[src/rtl/game_pkg.sv]
// ---------------------------------------------------------------------------
// game_pkg
// Definitions shared by the reaction game blocks (state controller and
// reaction_timer).
//   - Controller state encodings seen on the 3-bit state bus. Any code with
//     bit 2 set is GO_BUFFS.
//   - BCD_MAX: the saturation value of the 4-digit BCD counters.
//   - rt_state_t: reaction_timer FSM states.
//   - bcd_inc(): one-step ripple increment of a 4-digit BCD value.
// ---------------------------------------------------------------------------
package game_pkg;

    localparam logic [2:0]  HI_SCORE   = 3'b000;
    localparam logic [2:0]  DELAYING   = 3'b001;
    localparam logic [2:0]  TIMING     = 3'b010;
    localparam logic [2:0]  DISPLAYING = 3'b011;

    localparam logic [15:0] BCD_MAX    = 16'h9999;

    typedef enum logic [1:0] {
        RT_IDLE = 2'd0,
        RT_RUN  = 2'd1,
        RT_DONE = 2'd2
    } rt_state_t;

    // Digit 9 rolls to 0 and carries into the next digit. Callers must not
    // pass BCD_MAX; the counter saturates before that.
    function automatic logic [15:0] bcd_inc(input logic [15:0] v);
        logic [15:0] r;
        logic        carry;
        r     = v;
        carry = 1'b1;
        for (int i = 0; i < 4; i++) begin
            if (carry) begin
                if (v[4*i +: 4] == 4'd9) begin
                    r[4*i +: 4] = 4'd0;
                end else begin
                    r[4*i +: 4] = v[4*i +: 4] + 4'd1;
                    carry       = 1'b0;
                end
            end
        end
        return r;
    endfunction

endpackage

[src/rtl/bcd_counter4.sv]
// ---------------------------------------------------------------------------
// bcd_counter4
// Four-digit BCD counter that saturates at 9999.
// Ports:
//   clk  in   system clock
//   rst  in   synchronous active-high reset (q=0, sat=0)
//   clr  in   synchronous clear (q=0, sat=0), priority over inc
//   inc  in   advance the count by one when not saturated
//   q    out  registered count, 4 BCD digits
//   sat  out  registered flag: the count has reached 9999
// ---------------------------------------------------------------------------
module bcd_counter4
    import game_pkg::*;
(
    input  logic        clk,
    input  logic        rst,
    input  logic        clr,
    input  logic        inc,
    output logic [15:0] q,
    output logic        sat
);

    logic [15:0] r_q;
    logic        r_sat;
    logic [15:0] w_next;

    assign w_next = bcd_inc(r_q);

    always_ff @(posedge clk) begin
        if (rst || clr) begin
            r_q   <= 16'h0000;
            r_sat <= 1'b0;
        end else if (inc && (r_q != BCD_MAX)) begin
            r_q   <= w_next;
            // Raise the flag on the same edge the count lands on 9999.
            r_sat <= (w_next == BCD_MAX);
        end
    end

    assign q   = r_q;
    assign sat = r_sat;

endmodule

[src/rtl/reaction_timer.sv]
// ---------------------------------------------------------------------------
// reaction_timer
// Measures reaction time in ticks of TICK_HZ (ms by default) while the game
// controller sits in TIMING, captures the count on the stop press and keeps
// the best (lowest) non-overflowed score of the session.
// Parameters:
//   CLK_HZ, TICK_HZ  count rate divider DIV = CLK_HZ/TICK_HZ (integer, >= 2)
// Ports:
//   clk            in   system clock
//   rst            in   synchronous active-high reset
//   state_i[2:0]   in   controller state (000/001/010/011, 1xx = GO_BUFFS)
//   stop_i         in   one-cycle stop press
//   clear_hi_i     in   one-cycle pulse: forget the best score
//   cur_bcd_o      out  live count, BCD
//   score_bcd_o    out  last captured score, BCD
//   score_valid_o  out  score_bcd_o holds a real capture
//   hi_bcd_o       out  best score, BCD (9999 when none)
//   hi_valid_o     out  a best score exists
//   new_hi_o       out  last capture set a new best
//   running_o      out  FSM is in RUN
//   overflow_o     out  count saturated at 9999
// All outputs are registered.
// ---------------------------------------------------------------------------
module reaction_timer
    import game_pkg::*;
#(
    parameter int CLK_HZ  = 50_000_000,
    parameter int TICK_HZ = 1000
)
(
    input  logic        clk,
    input  logic        rst,
    input  logic [2:0]  state_i,
    input  logic        stop_i,
    input  logic        clear_hi_i,
    output logic [15:0] cur_bcd_o,
    output logic [15:0] score_bcd_o,
    output logic        score_valid_o,
    output logic [15:0] hi_bcd_o,
    output logic        hi_valid_o,
    output logic        new_hi_o,
    output logic        running_o,
    output logic        overflow_o
);

    localparam int             DIV        = CLK_HZ / TICK_HZ;
    localparam int             PW         = $clog2(DIV);
    localparam logic [PW-1:0]  PRESC_LAST = PW'(DIV - 1);

    rt_state_t      r_state;
    rt_state_t      w_next_state;
    logic [2:0]     r_prev_state;
    logic [PW-1:0]  r_presc;
    logic [15:0]    r_score;
    logic           r_score_valid;
    logic [15:0]    r_hi;
    logic           r_hi_valid;
    logic           r_new_hi;
    logic           r_running;

    logic           w_entry;
    logic           w_in_timing;
    logic           w_run;
    logic           w_capture;
    logic           w_abort;
    logic           w_counting;
    logic           w_tick;
    logic [15:0]    w_cur;
    logic           w_sat;
    logic           w_hi_update;

    assign w_in_timing = (state_i == TIMING);
    assign w_entry     = w_in_timing && (r_prev_state != TIMING);
    assign w_run       = (r_state == RT_RUN);

    // Entry has priority over everything in RUN; a stop on the entry cycle
    // is therefore never a capture.
    assign w_capture   = w_run && stop_i && !w_entry;
    // GO_BUFFS (1xx) is simply "not TIMING" here. Capture wins over abort.
    assign w_abort     = w_run && !w_in_timing && !stop_i;
    // Counting stops on the capture edge so DONE shows the captured count.
    assign w_counting  = w_run && w_in_timing && !stop_i && !w_entry;
    assign w_tick      = w_counting && (r_presc == PRESC_LAST);

    // Unsigned compare is a valid BCD magnitude compare: digits are ordered.
    assign w_hi_update = w_capture && !w_sat && !clear_hi_i &&
                         (!r_hi_valid || (w_cur < r_hi));

    bcd_counter4 u_counter (
        .clk (clk),
        .rst (rst),
        .clr (w_entry),
        .inc (w_tick),
        .q   (w_cur),
        .sat (w_sat)
    );

    // FSM state register
    always_ff @(posedge clk) begin
        if (rst) begin
            r_state <= RT_IDLE;
        end else begin
            r_state <= w_next_state;
        end
    end

    // FSM next state
    always_comb begin
        w_next_state = r_state;
        if (w_entry) begin
            w_next_state = RT_RUN;
        end else begin
            case (r_state)
                RT_RUN: begin
                    if (w_capture) begin
                        w_next_state = RT_DONE;
                    end else if (w_abort) begin
                        w_next_state = RT_IDLE;
                    end
                end
                default: w_next_state = r_state;
            endcase
        end
    end

    // Previous controller state for entry detection, prescaler and
    // running flag.
    always_ff @(posedge clk) begin
        if (rst) begin
            r_prev_state <= HI_SCORE;
            r_presc      <= '0;
            r_running    <= 1'b0;
        end else begin
            r_prev_state <= state_i;
            r_running    <= (w_next_state == RT_RUN);
            if (w_entry) begin
                r_presc <= '0;
            end else if (w_counting) begin
                r_presc <= (r_presc == PRESC_LAST) ? '0 : r_presc + PW'(1);
            end
        end
    end

    // Capture and score flags
    always_ff @(posedge clk) begin
        if (rst) begin
            r_score       <= 16'h0000;
            r_score_valid <= 1'b0;
            r_new_hi      <= 1'b0;
        end else if (w_entry) begin
            r_score_valid <= 1'b0;
            r_new_hi      <= 1'b0;
        end else if (w_capture) begin
            r_score       <= w_cur;
            r_score_valid <= 1'b1;
            r_new_hi      <= w_hi_update;
        end else if (w_abort) begin
            r_score_valid <= 1'b0;
        end
    end

    // Best score; clear_hi_i applies in any FSM state.
    always_ff @(posedge clk) begin
        if (rst || clear_hi_i) begin
            r_hi       <= BCD_MAX;
            r_hi_valid <= 1'b0;
        end else if (w_hi_update) begin
            r_hi       <= w_cur;
            r_hi_valid <= 1'b1;
        end
    end

    assign cur_bcd_o     = w_cur;
    assign overflow_o    = w_sat;
    assign score_bcd_o   = r_score;
    assign score_valid_o = r_score_valid;
    assign hi_bcd_o      = r_hi;
    assign hi_valid_o    = r_hi_valid;
    assign new_hi_o      = r_new_hi;
    assign running_o     = r_running;

endmodule

[config.mk]
export PLATFORM = ihp-sg13g2
export DESIGN_NAME = reaction_timer
export DESIGN_NICKNAME = d
export VERILOG_FILES = /design/src/rtl/game_pkg.sv /design/src/rtl/bcd_counter4.sv /design/src/rtl/reaction_timer.sv
export SDC_FILE = /design/constraint.sdc
export NUM_CORES = 1
export LEC_CHECK = 0
export ABC_CLOCK_PERIOD_IN_PS = 1200
export BUFFER_PORTS_ARGS = -buffer_cell sg13g2_buf_2
export CAP_MARGIN = 5
export CELL_PAD_IN_SITES_DETAIL_PLACEMENT = 0
export CELL_PAD_IN_SITES_GLOBAL_PLACEMENT = 1
export CORE_ASPECT_RATIO = 0.5
export CORE_UTILIZATION = 42
export CTS_BUF_LIST = sg13g2_buf_4
export DETAILED_ROUTE_END_ITERATION = 10
export GPL_ROUTABILITY_DRIVEN = 1
export GPL_TIMING_DRIVEN = 0
export PLACE_DENSITY_LB_ADDON = 0.1
export SYNTH_ARGS = -nofsm -noshare
export SYNTH_HDL_FRONTEND = slang
export SYNTH_SLANG_ARGS = --single-unit
[constraint.sdc]
create_clock -name clk -period 1.2 [get_ports clk]
set_clock_uncertainty 0.05 [all_clocks]
set_input_delay 0.12 -clock clk [delete_from_list [all_inputs] [get_ports clk]]
set_output_delay 0.12 -clock clk [all_outputs]
set_load 0.1 [all_outputs]
# == Word level (Yosys, flattened, before mapping) ==
# Cells that the tools add are included.
# classes
bitwise,1
n_mux,19
magnitude_cmp,1
n_addsub,5
n_reduce_logical,25
eq_ne,11
# op_table
operator,count
equality test 16 bit (second input constant),2
two-way mux 4 bit,7
adder 16 x 1 -> 16 bit (second input constant),1
adder 4 x 1 -> 4 bit (second input constant),4
equality test 4 bit (second input constant),4
less-than comparator 16 bit,1
two-way mux 16 bit,1
!= test 16 bit (second input constant),1
logical AND 1 bit,13
two-way mux 2 bit,4
two-way mux 1 bit,7
logical NOT 1 bit,6
equality test 2 x 1 -> 1 bit (second input constant),2
equality test 3 x 2 -> 1 bit (second input constant),1
logical OR 1 bit,3
!= test 3 x 2 -> 1 bit (second input constant),1
AND reduction 2 bit,1
nonzero test 2 bit,1
OR reduction 2 bit,1
inverter 1 bit,1
# totals
word_cells,73
reg_bits,74
in_bits,7

# == Depth between registers and ports, before layout ==
# Gate-level depths: netlist (run 1).
# logic_depth
depth_word,9
depth_mapped,10

# == Hierarchy ==
# From an unflattened synthesis (run 1), not the netlist that was laid out.
# unflattened
hier_cells,435
hier_area_um2,6936.4
# by_module_without_submodules
mod,n_inst,cells_each,area_each_um2,seq_area_each_um2
reaction_timer,1,313,5094.8,2792.4
bcd_counter4,1,122,1841.6,832.8

# == Worst setup path before layout (run 1) ==
# OpenSTA, ideal clock, no wires.
# synth_timing
path_type,register to register
start,"reg u_counter.r_q[3], in the netlist u_counter.q[3]"
end,"reg u_counter.r_q[15], in the netlist u_counter.q[15]"
period_less_slack_ns,1.751
stages_incl_launch_ff,10
t_required_ns,1.030
arrival_ns,1.581
path_buffers,2
setup_slack_ns,-0.551
path_cell_list,dfrbpq_1 -> nor2b_2 -> nand4_1 -> buf_4 -> or2_1 -> buf_4 -> nor2_2 -> nand4_1 -> xnor2_1 -> nor2_2
# synth_via
elab_chain_len,5
# synth_rtl
element,line,rtl
start: declaration,bcd_counter4.sv:23,logic [15:0] r_q;
start signal: assignment,bcd_counter4.sv:34,r_q <= w_next;
equality test 4 bit,game_pkg.sv:35,if (v[4*i +: 4] == 4'd9) begin
two-way mux 1 bit,game_pkg.sv:35,
two-way mux 1 bit (2 in a row),game_pkg.sv:34,if (carry) begin
two-way mux 4 bit,game_pkg.sv:34,
# Parallel ways exist; a longest one is shown, timed or not.
# A chain may end at the register's enable or synchronous reset.

# == Final worst setup path (run 1) ==
# layout_timing
start,"reg u_counter.r_q[0], in the netlist u_counter.q[0]"
end,"reg u_counter.r_q[14], in the netlist u_counter.q[14]"
# Same word-level chain as after synthesis.

==> results of run 1 <==
==> cells in the final DEF, fill, tap and decap left out, types with 25 or more instances in the layout <==
| cell type | count |
|---|---|
| inv_1 | 46 |
| tiehi | 74 |
| dfrbpq_1 | 39 |
| buf_1 | 67 |
| nand2_2 | 27 |
| buf_2 | 73 |
| buf_4 | 25 |
| nand2_1 | 26 |
| nor2_1 | 39 |
| dfrbpq_2 | 35 |
==> cell families (layout without fill, tap and decap cells) <==
group                  count (synthesis)  after routing
AND/OR/NAND/NOR                      207            207
AO/OA/AOI/OAI                         74             74
flip-flops                            74             74
buffers and inverters                 67            249
XOR/XNOR                              26             26
multiplexers                           5              5
other                                  1             74
==> layer usage <==
| metal | track usage [%] | wire [um] |
|---|---|---|
| Metal5 | 0 | 0 |
| Metal4 | 0 | 355 |
| Metal3 | 13.23 | 7576 |
| Metal2 | 19.34 | 8929 |
==> worst paths after layout <==
| path | start | end | slack [ns] | cells after the start |
|---|---|---|---|---|
| setup / recovery | u_counter.q[0] | u_counter.q[14] | -0.31 | 11 |
| hold / removal | clear_hi_i | hi_bcd_o[5] | 0.02 | 4 |
| setup reg to reg | u_counter.q[0] | u_counter.q[14] | -0.31 | 11 |
| hold reg to reg | score_bcd_o[11] | score_bcd_o[11] | 0.25 | 2 |
==> critical path, delay by kind of cell (launching register included) <==
family | cells | cell delay, ns
buffers and inverters | 5 | 0.49
XOR/XNOR | 1 | 0.12
AND/OR/NAND/NOR | 5 | 0.51
flip-flops | 1 | 0.22
==> per-stage QoR <==
stage	total power [mW]	hold WS [ns]	setup slack (ns)
5_1_grt	4.888	0.006318	-0.4107
6_report	4.723	0.02304	-0.3110
3_5_place_dp	3.488	0.2387	-0.8380
4_1_cts	4.709	0.005587	-0.3288
2_1_floorplan	3.438	0.1601	-0.3033
3_3_place_gp	3.477	0.2356	-0.3920
==> sequential cells by signal (all words and copies together), names as in the netlist, 2 cells and up <==
signal	count
u_counter.q	16
r_presc	16
score_bcd_o	16
r_state	2
hi_bcd_o	16
r_prev_state	3
==> cell type report <==
class / count / area, um^2
buffer: 24 / 413.7
sequential: 74 / 3689
clock inverter: 14 / 76.20
clock buffer: 17 / 246.8
fill: 909 / 6456
timing repair buffer: 159 / 1843
tie: 74 / 537.1
multi-input combinational: 312 / 3337
inverter: 35 / 210.5
==> Yosys cell counts (all sizes together) (6+ instances only) <==
library cell	n	area [um^2]
dfrbpq	74	3625
nand2	53	391.9
nor2	52	391.9
inv	35	194.1
buf	32	353.8
a21oi	31	292.1
o21ai	21	190.5
nand4	19	206.8
nand2b	17	159.7
xnor2	15	217.7
nand3	14	127.0
nor2b	12	116.1
a22oi	11	119.3
xor2	11	159.7
nor3	10	105.2
a221oi	9	130.6
and2	9	81.65
nor4	7	108.9
or2	6	54.43
==> power by group through the flow <==
stage / logic, mW / registers, mW / clock network [mW]
5_1_grt: 0.238 / 3.30 / 1.35
2_1_floorplan: 0.0751 / 3.36 / 0
3_5_place_dp: 0.137 / 3.35 / 0
3_3_place_gp: 0.126 / 3.35 / 0
6_report: 0.220 / 3.31 / 1.20
4_1_cts: 0.175 / 3.30 / 1.23
==> timing repair <==
action                                  4_1_cts  5_1_grt
resized for setup                            77       75
hold endpoints to repair                      4        0
endpoints found under the setup margin       65       66
pin swaps                                    46       57
setup buffers                                47       41
hold buffers                                  4        0
==> flow_metrics.env, run 1 <==
export IMPL_tapCellCount=0
export IMPL_pwr_share_clk_pct=25.3
export IMPL_max_freq_mhz=661.8
export IMPL_clockBufferDepth=2
export IMPL_cp_start_kind="flip-flop"
export IMPL_syn_inst=454
export IMPL_cts_max_level=4
export IMPL_fin_crit_sh_pct=125.9
export IMPL_p_sw_mw=0.7733
export IMPL_initial_core_util_pct=43.19
export IMPL_switching_share_pct=16.38
export IMPL_placed_area_um2=8562
export IMPL_port_buffers=58
export IMPL_cts_clk_slew_worst_paths_ns=0.05
export IMPL_final_cells=709
export IMPL_fin_tns_setup_ns=-11.16
export IMPL_synth_comb_area_leader="simple AND/OR/NAND/NOR gates"
export IMPL_grt_ovfl_total=0
export IMPL_drtIter0Drc=286
export IMPL_yosys_warnings=1
export IMPL_via_per_inst=5.254
export IMPL_design_area_um2=10350
export IMPL_drv_fanout=1
export IMPL_endpoint_kind="flip-flop"
export IMPL_slew_violations=0
export IMPL_clk_latency_ns=0.30
export IMPL_grt_pass1_vias=3708
export IMPL_synthFlopType="dfrbpq_1"
export IMPL_min_period_ns=1.511
export IMPL_io_pins=60
export IMPL_worstSetupPathType="flip-flop to flip-flop"
export IMPL_dp_hpwl_um=11950
export IMPL_synth_compound_area_share_pct=10.44
export IMPL_first_pass_iters=4
export IMPL_cts_buffers=17
export IMPL_cts_root_buffer="buf_4"
export IMPL_drive_above_1_share_pct=34.13
export IMPL_synth_simple_gate_area_share_pct=25.52
export IMPL_critical_path_max_stage_delay_ns=0.22
export IMPL_tightest_slew_ns=0.4022
export IMPL_fp_coreArea_um2=16810
export IMPL_holdCritPathClass="input port to flip-flop"
export IMPL_seqPwrFrac_pct=70.0
export IMPL_die_y_um=128.0
export IMPL_tritoncts="done"
export IMPL_rsz0062_at_grt="yes"
export IMPL_diodes=0
export IMPL_routedWlPerCell_um=23.78
export IMPL_synth_xor_area_share_pct=5.199
export IMPL_critPathMaxFanout=7
export IMPL_max_slew_margin_pct=83.96
export IMPL_chipWidth_um=220.9
export IMPL_drtAntennaViolNets=0
export IMPL_fin_util_pct=61.59
export IMPL_finalHoldViolations=0
export IMPL_pwr_share_comb_pct=4.7
export IMPL_syn_area_um2=7259
export IMPL_die_area_um2=28270
export IMPL_ys_seq_elements=74
export IMPL_drv_cap=0
export IMPL_place_inst=600
export IMPL_critPathSlowestCell="dfrbpq_2"
export IMPL_num_rows=24
export IMPL_gp_congestion=0.4667
export IMPL_setup_slack_ns=-0.3110
export IMPL_final_nets=704
export IMPL_cts_sinks=74
export IMPL_grt_use_total_pct=7.965
export IMPL_status="finished, violations left"
export IMPL_num_vias=3725
export IMPL_synth_distinct_cells=38
export IMPL_drt_total_wl_um=16860
export IMPL_grt_pass1_wl_um=25030
export IMPL_ys_seq_area_share_pct=49.94
export IMPL_worstPathCellList="buf_16, buf_1, nand4_1, buf_4, or2_1, buf_8, nor2_2, buf_1, nand3_1, xor2_1, nor2_1"
export IMPL_synthMuxAreaShare_pct=1.250
export IMPL_p_leak_nw=465.3
export IMPL_power_density_nw_per_um2=456.2
export IMPL_drc=0
export IMPL_grt_max_degree=17
export IMPL_required_ns=1.32
export IMPL_p_int_mw=3.949
export IMPL_syn_area_per_cell_um2=15.99
export IMPL_area_growth_pct=42.61
export IMPL_critPathArrivalTime_ns=1.64
export IMPL_worst_path_most_repeated_cell="buf_1"
export IMPL_violations="fanout limit, setup timing"
export IMPL_antenna_found_initial=0
export IMPL_peakVddDrop_mv=13.23
export IMPL_setup_viol=53
Note: power is estimated with default switching activity, not from simulation.
==> inputs of run 2 (changes only) <==
CTS_CLUSTER_DIAMETER = 100   (was default)
SETUP_SLACK_MARGIN = 0.1   (was default)
==> run 2 against run 1 <==
The flow still finishes with violations (fanout limit, setup timing). Final area decreased by 1.4%. Utilization decreased by 0.84 points. Setup slack got worse by 0.033 ns. Hold slack improved by 0.012 ns. Critical path depth increased by 1. Clock power about the same. Non-clock buffer count decreased by 18. Critical path type unchanged. Largest power group unchanged. Highest routed layer unchanged.
==> flow_metrics.env, run 2 (synthesis gave the netlist of run 1 again) <==
export IMPL_status="finished, violations left"
export IMPL_violations="fanout limit, setup timing"
export IMPL_diodes=0
export IMPL_required_ns=1.31
export IMPL_grt_pass1_wl_um=25880
export IMPL_fin_util_pct=60.75
export IMPL_grt_pass1_vias=3817
export IMPL_initial_core_util_pct=43.19
export IMPL_final_common_cell="buf_2"
export IMPL_die_area_um2=28270
export IMPL_cts_buffers=17
export IMPL_port_buffers=58
export IMPL_die_y_um=128.0
export IMPL_final_cell_mix="buf_2 (79), tiehi (74), inv_1 (47)"
export IMPL_critPathArrivalTime_ns=1.65
export IMPL_max_freq_mhz=647.7
export IMPL_max_slew_margin_pct=86.90
export IMPL_drtAntennaViolNets=0
export IMPL_ff2ff_path_depth=12
export IMPL_clockBufferDepth=2
export IMPL_timing_hold_ws_ns=0.03512
export IMPL_cts_clk_slew_worst_paths_ns=0.04
export IMPL_critical_path_max_stage_delay_ns=0.19
export IMPL_clk_latency_ns=0.30
export IMPL_fin_crit_sh_pct=128.7
export IMPL_grt_use_total_pct=8.171
export IMPL_chipWidth_um=220.9
export IMPL_antenna_found_initial=0
export IMPL_critPathSlowestCell="dfrbpq_2"
export IMPL_tightest_slew_ns=0.3284
export IMPL_switching_share_pct=16.61
export IMPL_p_leak_nw=471.2
export IMPL_first_pass_iters=4
export IMPL_design_area_um2=10210
export IMPL_slew_violations=0
export IMPL_drt_total_wl_um=16610
export IMPL_holdCritPathClass="input port to flip-flop"
export IMPL_num_rows=24
export IMPL_p_int_mw=3.936
export IMPL_peakVddDrop_mv=6.727
export IMPL_grt_max_degree=17
export IMPL_drtIter0Drc=174
export IMPL_final_nets=686
export IMPL_via_per_inst=5.308
export IMPL_worstPathCellList="buf_4, buf_8, nor2b_2, o21ai_1, a221oi_1, a221oi_1, o21ai_1, buf_4, buf_16, buf_1, nand4_1, o21ai_1"
export IMPL_gp_congestion=0.4700
export IMPL_min_from="clear_hi_i"
export IMPL_num_vias=3673
export IMPL_rr_startpoint="u_counter.q[0]"
export IMPL_dp_hpwl_um=12060
export IMPL_cts_max_level=4
export IMPL_p_sw_mw=0.7843
export IMPL_tritoncts="done"
export IMPL_rsz0062_at_grt="yes"
export IMPL_cp_start_kind="flip-flop"
export IMPL_power_density_nw_per_um2=462.3
export IMPL_worst_path_most_repeated_cell="o21ai_1"
export IMPL_hold_end="hi_valid_o"
export IMPL_rr_endpoint="hi_bcd_o[14]"
export IMPL_cts_sinks=74
export IMPL_finalHoldViolations=0
export IMPL_setup_viol=60
export IMPL_drv_cap=0
export IMPL_fin_tns_setup_ns=-13.23
export IMPL_critPathMaxFanout=8
export IMPL_io_pins=60
export IMPL_endpoint_kind="flip-flop"
export IMPL_setup_slack_ns=-0.3439
export IMPL_drive_above_1_share_pct=34.10
export IMPL_drv_fanout=1
export IMPL_tapCellCount=0
export IMPL_fp_coreArea_um2=16810
export IMPL_drc=0
export IMPL_hold_depth=3
export IMPL_worstSetupPathType="flip-flop to flip-flop"
export IMPL_routedWlPerCell_um=24.00
export IMPL_min_period_ns=1.544
export IMPL_pwr_share_clk_pct=25.7
export IMPL_seqPwrFrac_pct=70.0
export IMPL_r2r_slack_ns=-0.34
export IMPL_grt_ovfl_total=0
export IMPL_area_growth_pct=40.66
export IMPL_cts_root_buffer="buf_4"
export IMPL_placed_area_um2=8571
export IMPL_pwr_share_comb_pct=4.2
[run 2: cell types whose count changed in the layout (fill, tap and decap cells not counted), sizes merged]
| cell | change |
|---|---|
| buf | -18 |
| inv | +1 |
[run 2: worst max path at each step]
stage	cells after the start	slack (ns)	to	from
after global routing	14	-0.47	u_counter.q[10]	u_counter.q[1]
after detailed placement	11	-0.79	hi_bcd_o[15]	r_state[1]
final	12	-0.34	hi_bcd_o[14]	u_counter.q[0]
after CTS	11	-0.38	hi_bcd_o[6]	u_counter.q[1]
after floorplan	9	-0.30	u_counter.q[15]	u_counter.q[3]
after global placement	8	-0.37	hi_bcd_o[11]	u_counter.q[2]
[run 2: layout make-up]
class / count / area [um^2]
Fill cell: 921 / 6597
Inverter: 35 / 206.8
Clock inverter: 15 / 81.65
Clock buffer: 17 / 246.8
Timing Repair Buffer: 133 / 1564
Sequential cell: 74 / 3687
Buffer: 32 / 577.0
Multi-Input combinational cell: 312 / 3311
Tie cell: 74 / 537.1
[run 2: worst max-delay path, delay by kind of cell (launching register included)]
kind | cells | cell delay (ns)
AOI/OAI and AO/OA | 5 | 0.57
DFF | 1 | 0.19
and+or+nand+nor | 2 | 0.16
buffers and inverters | 5 | 0.47
[run 2: power groups by stage]
| stage | clock [mW] | combinational (mW) | sequential [mW] |
|---|---|---|---|
| final | 1.21 | 0.200 | 3.31 |
| after global routing | 1.36 | 0.219 | 3.30 |
| after CTS | 1.25 | 0.189 | 3.30 |
| after detailed placement | 0 | 0.135 | 3.35 |
| after global placement | 0 | 0.126 | 3.35 |
| after floorplan | 0 | 0.0752 | 3.36 |
[run 2: through the flow]
step	std cells	worst slack (ns)	power [mW]
3_3_place_gp	585	-0.3697	3.477
2_1_floorplan	527	-0.3033	3.438
5_1_grt	692	-0.4715	4.881
3_5_place_dp	600	-0.7902	3.487
6_report	692	-0.3439	4.721
4_1_cts	683	-0.3778	4.740
[run 2: metal layers]
layer | vias to the layer above | wire (um) | global-route usage (%)
Metal5 | - | 0 | 0
Metal4 | 0 | 279 | 0.03234
Metal3 | 62 | 7598 | 13.41
Metal2 | 1636 | 8731 | 20.02
Metal1 | 1975 | - | -
[run 2: timing repair]
| item | CTS | global route |
|---|---|---|
| setup buffers | 47 | 9 |
| endpoints found under the setup margin | 68 | 70 |
| gates resized for setup | 96 | 26 |
| hold buffers | 4 | 0 |
| hold endpoints to repair | 4 | 0 |
| pin swaps | 57 | 19 |
==> inputs of run 3 (changes only) <==
ABC_AREA = 1   (was default)
CORE_UTILIZATION = 41   (was 42)
==> run 3 against run 2 <==
The flow still finishes with violations (fanout limit, setup timing). Power up 3.1%. Non-clock buffer count up 46. Wire length up 1.8%.
==> flow_metrics.env, run 3 <==
export IMPL_status="finished, violations left"
export IMPL_violations="fanout limit, setup timing"
export IMPL_ys_seq_elements=74
export IMPL_drtAntennaViolNets=0
export IMPL_rr_startpoint="u_counter.q[3]"
export IMPL_final_cell_mix="buf_1 (98), buf_2 (77), tiehi (74)"
export IMPL_cts_clk_slew_worst_paths_ns=0.05
export IMPL_area_growth_pct=53.52
export IMPL_cts_root_buffer="buf_4"
export IMPL_num_rows=23
export IMPL_peakVddDrop_mv=19.89
export IMPL_critPathMaxFanout=4
export IMPL_synthFlopType="dfrbpq_1"
export IMPL_cts_sinks=74
export IMPL_routedWlPerCell_um=22.08
export IMPL_syn_area_um2=6871
export IMPL_final_common_cell="buf_1"
export IMPL_io_pins=60
export IMPL_power_density_nw_per_um2=461.2
export IMPL_num_vias=3858
export IMPL_worstSetupPathType="flip-flop to flip-flop"
export IMPL_hold_end="r_prev_state[1]"
export IMPL_antenna_found_initial=0
export IMPL_tritoncts="done"
export IMPL_dp_slack_ns=-0.8382
export IMPL_rsz0062_at_grt="yes"
export IMPL_syn_inst=462
export IMPL_rr_endpoint="u_counter.sat"
export IMPL_gp_congestion=0.4654
export IMPL_slew_violations=0
export IMPL_drc=0
export IMPL_clockBufferDepth=2
export IMPL_fp_coreArea_um2=15860
export IMPL_grt_pass1_wl_um=25650
export IMPL_fin_crit_sh_pct=147.1
export IMPL_cts_max_level=4
export IMPL_tapCellCount=0
export IMPL_drv_fanout=1
export IMPL_drtIter0Drc=200
export IMPL_cts_buffers=17
export IMPL_initial_core_util_pct=43.33
export IMPL_max_freq_mhz=566.7
export IMPL_hold_depth=2
export IMPL_syn_area_per_cell_um2=14.87
export IMPL_final_nets=760
export IMPL_final_cells=766
export IMPL_setup_slack_ns=-0.5647
export IMPL_crit_start="u_counter.q[3]"
export IMPL_finalHoldViolations=0
export IMPL_synthTopCellsByCount="dfrbpq_1 (74), nand2_1 (64), inv_1 (61), nor2_1 (50)"
export IMPL_holdCritPathClass="input port to flip-flop"
export IMPL_fin_tns_setup_ns=-21.61
export IMPL_die_y_um=126.5
export IMPL_critPathArrivalTime_ns=1.89
export IMPL_ff2ff_path_depth=15
export IMPL_via_per_inst=5.037
export IMPL_drive_above_1_share_pct=35.38
export IMPL_chipWidth_um=218.1
export IMPL_ys_seq_area_share_pct=52.76
export IMPL_yosysTopAreaCellShare_pct=52.76
export IMPL_p_leak_nw=401.7
export IMPL_r2r_slack_ns=-0.56
export IMPL_cp_start_kind="flip-flop"
export IMPL_setup_viol=60
export IMPL_synth_area_top_cells="dfrbpq_1 (53%), nand2_1 (6.8%), nor2_1 (5.3%), a21oi_1 (5.0%), nand3_1 (5.0%)"
export IMPL_tightest_slew_ns=0.4041
export IMPL_port_buffers=58
export IMPL_grt_max_degree=17
export IMPL_min_from="rst"
export IMPL_grt_pass1_vias=3869
export IMPL_clk_latency_ns=0.29
export IMPL_first_pass_iters=4
export IMPL_min_period_ns=1.765
export IMPL_place_inst=606
export IMPL_max_slew_margin_pct=83.88
export IMPL_yosysTopAreaCell="dfrbpq_1"
export IMPL_drt_total_wl_um=16920
export IMPL_die_area_um2=27600
export IMPL_grt_ovfl_total=0
export IMPL_diodes=0
export IMPL_synth_distinct_cells=28
export IMPL_yosys_warnings=1
export IMPL_endpoint_kind="flip-flop"
export IMPL_required_ns=1.32
export IMPL_fin_util_pct=66.52
export IMPL_dp_hpwl_um=11230
export IMPL_drv_cap=0
export IMPL_grt_use_total_pct=8.181
export IMPL_yosys_cell_count_top_type="dfrbpq_1"
[run 3: changes by cell type in the layout (fill, tap and decap cells not counted), moves of 12 or more]
cell	change
inv_2	+13
nand2b_1	-12
a21oi_2	-12
nor3_2	+19
nand3_1	+24
a21oi_1	+19
nand4_1	-16
nor2_1	-16
buf_1	+52
nor2_2	+19
[run 3: metal layers]
layer / vias to the layer above / part of all wire (%) / wire [um] / GRT usage (%)
Metal1: 2104 / - / - / -
Metal2: 1689 / 55 / 9374 / 20.54
Metal3: 65 / 43 / 7222 / 13.12
Metal4: 0 / 1.9 / 320 / 0
Metal5: - / 0 / 0 / 0
[run 3: through the flow]
step | hold WS, ns | power, mW | area [um^2]
3_3_place_gp | 0.2289 | 3.616 | 8052
2_1_floorplan | 0.1601 | 3.563 | 7526
6_report | 0.04969 | 4.865 | 10550
4_1_cts | 0.03933 | 4.866 | 10060
5_1_grt | 0.03635 | 5.033 | 10550
3_5_place_dp | 0.2317 | 3.626 | 8147
[run 3: cell families (layout without fill, tap and decap cells)]
| logic type | Yosys count | in the layout | synth area share (%) |
|---|---|---|---|
| other cells | 1 | 74 | 0.1056 |
| xor+xnor | 6 | 6 | 1.268 |
| simple gates | 231 | 231 | 29.18 |
| buf+inv | 75 | 306 | 6.575 |
| flops | 74 | 74 | 52.76 |
| compound gates | 75 | 75 | 10.11 |
[run 3: cell type report]
cell class,count,area (um^2)
Clock inverter,15,81.65
Fill cell,815,5309
Buffer,12,290.3
Multi-Input combinational cell,312,3139
Tie cell,74,537.1
Sequential cell,74,3674
Clock buffer,17,246.8
Inverter,63,411.9
Timing Repair Buffer,199,2168
[run 3: critical path: stages, from the launching register on]
cell and delay [ns]:
dfrbpq_2 0.21, buf_1 0.08, inv_2 0.03, nor2_2 0.06, nand3_1 0.13, buf_1 0.11, buf_2 0.09, nor3_2 0.15
buf_2 0.13, a21oi_2 0.05, nand3b_1 0.15, inv_2 0.06, nand3b_1 0.10, nor2_1 0.07, nand3_1 0.09, a21oi_1 0.08
[run 3: worst max path at each step]
stage | to | slack (ns) | depth (start not counted)
global placement | u_counter.q[3] | -0.64 | 11
finish | u_counter.sat | -0.56 | 15
global route | u_counter.sat | -0.73 | 15
detailed placement | u_counter.q[4] | -0.84 | 13
floorplan | u_counter.q[3] | -0.52 | 11
CTS | u_counter.q[3] | -0.44 | 12
[run 3: what timing repair did]
item,4_1_cts,5_1_grt
pin swaps,27,41
endpoints found under the hold margin,3,0
hold buffers,3,0
setup endpoints to repair,64,70
gates resized for setup,125,57
setup buffers,101,24
[run 3: power by group]
group          total (mW)  internal (mW)  switching, mW
clock                1.21          0.554          0.652
combinational       0.314          0.105          0.209
sequential           3.34           3.33         0.0118
total                4.86           3.99          0.873
